--- src/rtl/fetch_stage_if.sv ---
// Fetch stage bundle: instruction-memory handshake, decode-side redirect/stall
// controls, IF/ID pipeline outputs and the performance counters.
interface fetch_stage_if;
  logic        ihit;
  logic [31:0] imemload;
  logic        imemREN;
  logic [31:0] imemaddr;

  logic        hazard;
  logic        branch;
  logic        jump;
  logic [31:0] branch_target;
  logic [31:0] jump_target;
  logic        halt;

  logic [31:0] ifid_instr;
  logic [31:0] ifid_npc;
  logic        ifid_valid;

  logic [31:0] stall_cnt;
  logic [31:0] flush_cnt;

  modport master (
    input  ihit, imemload, hazard, branch, jump,
           branch_target, jump_target, halt,
    output imemREN, imemaddr, ifid_instr, ifid_npc, ifid_valid,
           stall_cnt, flush_cnt
  );

  modport slave (
    output ihit, imemload, hazard, branch, jump,
           branch_target, jump_target, halt,
    input  imemREN, imemaddr, ifid_instr, ifid_npc, ifid_valid,
           stall_cnt, flush_cnt
  );
endinterface

--- src/rtl/fetch_stage.sv ---
// Instruction fetch stage: PC register, redirect/halt FSM and IF/ID latch.
// Optional saturating stall/flush counters are built when FETCH_PERF_EN is defined.
module fetch_stage #(
  parameter logic [31:0] PC_INIT = 32'h0000_0000
) (
  input  logic          clk,
  input  logic          rst,
  fetch_stage_if.master fif
);

  localparam int DATA_W = 32;

  typedef enum logic [1:0] {
    FETCH      = 2'd0,
    PEND_REDIR = 2'd1,
    HALTED     = 2'd2
  } state_t;

  state_t              state_p0, state_nxt;
  logic [DATA_W-1:0]   pc_p0, pc_nxt;
  logic [DATA_W-1:0]   redir_pc_p0, redir_pc_nxt;
  logic [DATA_W-1:0]   ifid_instr_p1, ifid_instr_nxt;
  logic [DATA_W-1:0]   ifid_npc_p1, ifid_npc_nxt;
  logic                vld_p1, vld_nxt;

  logic                redirect;
  logic [DATA_W-1:0]   target;
  logic [DATA_W-1:0]   pc_plus4;

  assign redirect = fif.branch | fif.jump;
  // Word-align the target; jump wins when both redirects assert together.
  assign target   = (fif.jump ? fif.jump_target : fif.branch_target) & ~32'h3;
  assign pc_plus4 = pc_p0 + 32'd4;

  // Stage p0: PC / FSM state register
  always_ff @(posedge clk or posedge rst) begin
    if (rst) begin
      state_p0    <= FETCH;
      pc_p0       <= PC_INIT;
      redir_pc_p0 <= '0;
    end else begin
      state_p0    <= state_nxt;
      pc_p0       <= pc_nxt;
      redir_pc_p0 <= redir_pc_nxt;
    end
  end

  // Priority: HALTED > hazard > halt > redirect > normal fetch
  always_comb begin
    state_nxt      = state_p0;
    pc_nxt         = pc_p0;
    redir_pc_nxt   = redir_pc_p0;
    ifid_instr_nxt = ifid_instr_p1;
    ifid_npc_nxt   = ifid_npc_p1;
    vld_nxt        = vld_p1;

    if (state_p0 == HALTED) begin
      ifid_instr_nxt = '0;
      ifid_npc_nxt   = '0;
      vld_nxt        = 1'b0;
    end else if (fif.hazard) begin
      // Everything holds; the word returned this cycle is refetched later.
      state_nxt = state_p0;
    end else if (fif.halt) begin
      ifid_instr_nxt = '0;
      ifid_npc_nxt   = '0;
      vld_nxt        = 1'b0;
      state_nxt      = HALTED;
    end else if (redirect) begin
      ifid_instr_nxt = '0;
      ifid_npc_nxt   = '0;
      vld_nxt        = 1'b0;
      if (fif.ihit) begin
        pc_nxt    = target;
        state_nxt = FETCH;
      end else begin
        // Address must stay put until the outstanding request returns.
        redir_pc_nxt = target;
        state_nxt    = PEND_REDIR;
      end
    end else begin
      ifid_instr_nxt = '0;
      ifid_npc_nxt   = '0;
      vld_nxt        = 1'b0;
      unique case (state_p0)
        FETCH: begin
          if (fif.ihit) begin
            ifid_instr_nxt = fif.imemload;
            ifid_npc_nxt   = pc_plus4;
            vld_nxt        = 1'b1;
            pc_nxt         = pc_plus4;
          end
        end
        PEND_REDIR: begin
          if (fif.ihit) begin
            pc_nxt    = redir_pc_p0;
            state_nxt = FETCH;
          end
        end
        default: begin
          state_nxt = state_p0;
        end
      endcase
    end
  end

  // Stage p1: IF/ID pipeline register
  always_ff @(posedge clk or posedge rst) begin
    if (rst) begin
      ifid_instr_p1 <= '0;
      ifid_npc_p1   <= '0;
      vld_p1        <= 1'b0;
    end else begin
      ifid_instr_p1 <= ifid_instr_nxt;
      ifid_npc_p1   <= ifid_npc_nxt;
      vld_p1        <= vld_nxt;
    end
  end

  assign fif.imemREN    = (state_p0 != HALTED);
  assign fif.imemaddr   = pc_p0;
  assign fif.ifid_instr = ifid_instr_p1;
  assign fif.ifid_npc   = ifid_npc_p1;
  assign fif.ifid_valid = vld_p1;

`ifdef FETCH_PERF_EN
  logic              stall_ev, flush_ev;
  logic [DATA_W-1:0] stall_cnt_p1, flush_cnt_p1;

  function automatic logic [DATA_W-1:0] sat_inc(input logic [DATA_W-1:0] v);
    return (v == {DATA_W{1'b1}}) ? v : v + 32'd1;
  endfunction

  assign stall_ev = (state_p0 != HALTED) & fif.hazard;
  assign flush_ev = (state_p0 != HALTED) & ~fif.hazard & ~fif.halt & redirect;

  // Stage p1: performance counters
  always_ff @(posedge clk or posedge rst) begin
    if (rst) begin
      stall_cnt_p1 <= '0;
      flush_cnt_p1 <= '0;
    end else begin
      if (stall_ev) stall_cnt_p1 <= sat_inc(stall_cnt_p1);
      if (flush_ev) flush_cnt_p1 <= sat_inc(flush_cnt_p1);
    end
  end

  assign fif.stall_cnt = stall_cnt_p1;
  assign fif.flush_cnt = flush_cnt_p1;
`else
  assign fif.stall_cnt = '0;
  assign fif.flush_cnt = '0;
`endif

endmodule

--- src/flat_wrapper.sv ---
// flat-port wrapper written by rule: the top's interface ports become plain ports
module fetch_stage_flat 
#(
  parameter logic [31:0] PC_INIT = 32'h0000_0000
)
  (clk, rst, fif_ihit, fif_imemload, fif_hazard, fif_branch, fif_jump, fif_branch_target, fif_jump_target, fif_halt, fif_imemREN, fif_imemaddr, fif_ifid_instr, fif_ifid_npc, fif_ifid_valid, fif_stall_cnt, fif_flush_cnt);
  fetch_stage_if fif_i ();
  input  logic clk;
  input  logic rst;
  input wire logic [$bits(fif_i.ihit)-1:0] fif_ihit;
  input wire logic [$bits(fif_i.imemload)-1:0] fif_imemload;
  input wire logic [$bits(fif_i.hazard)-1:0] fif_hazard;
  input wire logic [$bits(fif_i.branch)-1:0] fif_branch;
  input wire logic [$bits(fif_i.jump)-1:0] fif_jump;
  input wire logic [$bits(fif_i.branch_target)-1:0] fif_branch_target;
  input wire logic [$bits(fif_i.jump_target)-1:0] fif_jump_target;
  input wire logic [$bits(fif_i.halt)-1:0] fif_halt;
  output wire logic [$bits(fif_i.imemREN)-1:0] fif_imemREN;
  output wire logic [$bits(fif_i.imemaddr)-1:0] fif_imemaddr;
  output wire logic [$bits(fif_i.ifid_instr)-1:0] fif_ifid_instr;
  output wire logic [$bits(fif_i.ifid_npc)-1:0] fif_ifid_npc;
  output wire logic [$bits(fif_i.ifid_valid)-1:0] fif_ifid_valid;
  output wire logic [$bits(fif_i.stall_cnt)-1:0] fif_stall_cnt;
  output wire logic [$bits(fif_i.flush_cnt)-1:0] fif_flush_cnt;
  assign fif_i.ihit = fif_ihit;
  assign fif_i.imemload = fif_imemload;
  assign fif_i.hazard = fif_hazard;
  assign fif_i.branch = fif_branch;
  assign fif_i.jump = fif_jump;
  assign fif_i.branch_target = fif_branch_target;
  assign fif_i.jump_target = fif_jump_target;
  assign fif_i.halt = fif_halt;
  assign fif_imemREN = fif_i.imemREN;
  assign fif_imemaddr = fif_i.imemaddr;
  assign fif_ifid_instr = fif_i.ifid_instr;
  assign fif_ifid_npc = fif_i.ifid_npc;
  assign fif_ifid_valid = fif_i.ifid_valid;
  assign fif_stall_cnt = fif_i.stall_cnt;
  assign fif_flush_cnt = fif_i.flush_cnt;
  fetch_stage #(.PC_INIT(PC_INIT)) u_core (.clk(clk), .rst(rst), .fif(fif_i));
endmodule
--- config.mk ---
export PLATFORM = ihp-sg13g2
export DESIGN_NAME = fetch_stage_flat
export DESIGN_NICKNAME = d
export VERILOG_FILES = /design/src/rtl/fetch_stage_if.sv /design/src/rtl/fetch_stage.sv /design/src/flat_wrapper.sv
export SDC_FILE = /design/constraint.sdc
export NUM_CORES = 1
export LEC_CHECK = 0
export BUFFER_PORTS_ARGS = -buffer_cell sg13g2_buf_1
export CAP_MARGIN = 20
export CELL_PAD_IN_SITES_DETAIL_PLACEMENT = 0
export CELL_PAD_IN_SITES_GLOBAL_PLACEMENT = 2
export CORE_ASPECT_RATIO = 1.75
export CORE_MARGIN = 20
export CORE_UTILIZATION = 35
export DETAILED_ROUTE_END_ITERATION = 8
export PLACE_DENSITY_LB_ADDON = 0.25
export SYNTH_ARGS = -nofsm -noshare
export SYNTH_HDL_FRONTEND = slang
export SYNTH_SLANG_ARGS = --single-unit
--- constraint.sdc ---
create_clock -name clk -period 7.6 [get_ports clk]
set_clock_uncertainty 0.1 [all_clocks]
set_input_delay 0.38 -clock clk [delete_from_list [all_inputs] [get_ports clk]]
set_output_delay 0.38 -clock clk [all_outputs]
set_load 0.1 [all_outputs]
==> results by group <==
Critical path
  – Crit path capture type: flip-flop
  – Crit path kind: flip-flop to flip-flop
  – CP most frequent cell: buf_1
  – Top Family by Delay on Critical Path: buffers and inverters
  – Arrival time worst endpoint: 2.37 ns
  – Reg-to-Reg Start: u_core.state_p0[0]
  – Max stage delay on crit path: 0.39 ns
  – Critical Path Source Type: flip-flop
  – R2R Path End: u_core.redir_pc_p0[4]
  – CP Buf/Inv Count: 6
  – Worst Reg-to-Reg Cells: 9
  – Cell breakdown of the critical path: buf_1 > buf_1 > nand2b_1 > nand4_1 > buf_1 > buf_1 > buf_1 > buf_1 > o21ai_1
  – Data required, critical path: between 7 and 8 ns
  – Critical Path Fanout Max: 8
  – R2R Setup Slk: about 5.4 ns
  – CP max stage cell: nand4_1

Clocking
  – Clock Tree Buf Depth: 3
  – Worst-path clk slew: 0.02 ns
  – CTS root buf: buf_8
  – Post-CTS Resized: 0
  – CTS buffer count: 49
  – Worst skew pair latency: 0.37 ns
  – Post CTS Setup Buffer Count: 0
  – H-tree Lvls: 5
  – CTS tree: done
  – Clock sinks: 125
  – Post-CTS Hold Buffers: 0

Min path
  – Hold Path Class: input port to flip-flop
  – Hold path start: fif_imemload[15]
  – Hold Path Depth: 3
  – Worst hold path endpoint: u_core.fif.ifid_instr[15]

Logic synthesis
  – Cell taking the most area after synthesis: dfrbpq_1
  – Share of the synthesized area in the top cell type: 47.5%
  – Avg Cell Area, Syn: 15.4 sq um
  – Syn Std Cell Area: 0.0129 sq mm
  – Register area share after synthesis: 47.5%
  – Yosys reg bits: ~130
  – Number of distinct library cells after synthesis: 33
  – Top cells by area, synth: dfrbpq_1, o21ai_1, buf_1, a22oi_1, nand2_1
  – Synth Warn #: 1
  – Synth Instances: about 840

STA
  – Setup WS post-layout: 5.37 ns
  – Final hold violation count: 0
  – Final setup TNS: 0 ns
  – Max Fclk: 448 MHz
  – Tcrit/Tclk final: roughly 29%
  – Finish-stage setup viols: 0
  – Pins Over Slew Limit: 0
  – Worst Tran Pin Value: ~0.47 ns
  – Minimum clock period: 2.23 ns
  – RSZ-0062 raised after global routing: no
  – Slew headroom: 81.2%
  – Pins over their fanout limit: 1

Layout
  – Share of cells above drive strength 1: around 5.2%
  – Nets@finish: 1,197
  – Layout area overhead: 21.6%
  – Ant. Diodes: 0
  – Cell area after layout: between 0.015 and 0.02 sq mm

Drt
  – Vias: between 6k and 7k
  – Average vias per placed instance: roughly 5.8
  – Residual DRC: 0
  – Final WL: 33,000 microns
  – Drt wl/cell: roughly 30 microns
  – Iter 0 DRT Violations: ~330
  – 1st-pass router iterations: 4
  – Final ANT Viol Nets: 0

Outcome
  – Violated checks: max-fanout violations
  – Outcome: finished with violations

GRT
  – Gr ovfl total: 0
  – First-pass GRT wire length: just under 50,000 microns
  – Largest net degree at the start of global routing: 17
  – Total GRT Usage: 8.15%
  – Initial antenna violation count: 0
  – Number of global-route vias before repair: just under 7k

Placement
  – GPL Wtd Cong: 0.573
  – Placed instance area: 0.0142 sq mm
  – Detail Placement HPWL: about 27,000 microns
  – Port Buffer Count: between 150 and 200
  – Dpl ws: roughly 5.2 ns

Floorplanning
  – Well tap count: 0
  – DIE AREA: 0.0544 sq mm
  – Die width: 185 microns
  – Die Ht: 294 microns
  – Starting Density: between 30% and 40%
  – Core ar.: 0.0360 sq mm
  – FP Rows: 66
  – Top Ports: 265

Pwr
  – Leakage: 1.34 uW
  – Maximum VDD drop: 0.00596 V
  – Power per Cell Area: 156 mW/mm^2

Run
  – Max-cap violations: 0
-- sequential cells by signal, summed over array words and instances (netlist names) --
register and flops:
u_core.fif.ifid_instr 32, u_core.fif.ifid_valid 1, u_core.fif.imemaddr 30, u_core.state_p0 2
u_core.fif.ifid_npc 30, u_core.redir_pc_p0 30
-- through the flow --
stage	hold slack (ns)	util, %	power [uW]	std cells
2_1_floorplan	0.160	-	1510	905
4_1_cts	0.0748	43.5	2460	1095
3_5_place_dp	0.175	39.3	1580	1043
3_3_place_gp	0.170	39.3	1570	1043
6_report	0.104	43.5	2440	1095
5_1_grt	0.0774	43.5	2530	1095
-- placed cells by master, fill, tap and decap left out, types with 15 or more instances in the layout --
| master | count |
|---|---|
| xnor2_1 | 15 |
| mux2_1 | 20 |
| o21ai_1 | 86 |
| buf_8 | 33 |
| a21oi_1 | 39 |
| nand2_1 | 78 |
| buf_1 | 275 |
| dfrbpq_1 | 125 |
| a22oi_1 | 60 |
| buf_16 | 16 |
| a21o_1 | 21 |
| nand4_1 | 21 |
| nor2b_1 | 22 |
| nor2_1 | 33 |
| inv_1 | 67 |
| nand3_1 | 36 |
| tielo | 68 |
-- worst min-delay path, stage by stage --
cell     delay, ns
buf_1         0.05
a22oi_1       0.07
inv_1         0.03
-- Yosys cell counts (all sizes together) --
cell and n:
and3 1, or2 1, nand4 21, xnor2 15, and2 12, or4 4, nand3b 4, and4 5
nor2 35, nor3 10, buf 137, o21ai 86, dfrbpq 125, nor2b 22, tielo 1, a21oi 39
nand2b 9, nand3 36, nand2 78, nor4 6, a221oi 10, a22oi 60, xor2 12, inv 64
mux2 20, or3 4, a21o 21
-- how the worst max path moves through the flow --
stage                       startpoint                       end  cells past startpoint
finish              u_core.state_p0[0]     u_core.redir_pc_p0[4]                      9
global route        u_core.state_p0[0]     u_core.redir_pc_p0[5]                      9
CTS                 u_core.state_p0[0]     u_core.redir_pc_p0[4]                      9
detailed placement          fif_branch    u_core.fif.imemaddr[6]                     10
global placement            fif_branch    u_core.fif.imemaddr[6]                     10
floorplan                          rst  u_core.fif.ifid_instr[0]                      1
-- routing by layer --
layer   share of wire, %  routed length [microns]  global-route usage [%]  vias to the layer above
Metal1                 -                        -                       -                     3347
Metal2                48                    15900                    19.1                     2935
Metal3                50                    16500                    14.0                       79
Metal4               1.9                      626                  0.0330                        0
Metal5                 0                        0                       0                        -
-- final cells by class --
| class | instances | area [sq um] |
|---|---|---|
| Clock inverter | 3 | 16.3 |
| Inverter | 64 | 348 |
| Timing Repair Buffer | 275 | 2000 |
| Multi-Input combinational cell | 511 | 5190 |
| Sequential cell | 125 | 6120 |
| Fill cell | 2288 | 20400 |
| Tie cell | 68 | 494 |
| Clock buffer | 49 | 1500 |
-- power by group --
part	total, uW	internal, uW	switching [uW]
Clock	873	624	248
Combinational	479	102	377
Sequential	1090	1020	70.8
Total	2440	1740	696
-- cell families after synthesis --
family                    after synthesis  synth area share (%)
buffers and inverters                 201                  12.1
muxes                                  20                  2.82
and+or+nand+nor                       248                  17.4
AOI/OAI and AO/OA                     216                  17.1
other                                   1                0.0563
xor gates and xnor gates               27                  3.04
DFF                                   125                  47.5
Note: power is estimated with default switching activity, not from simulation.
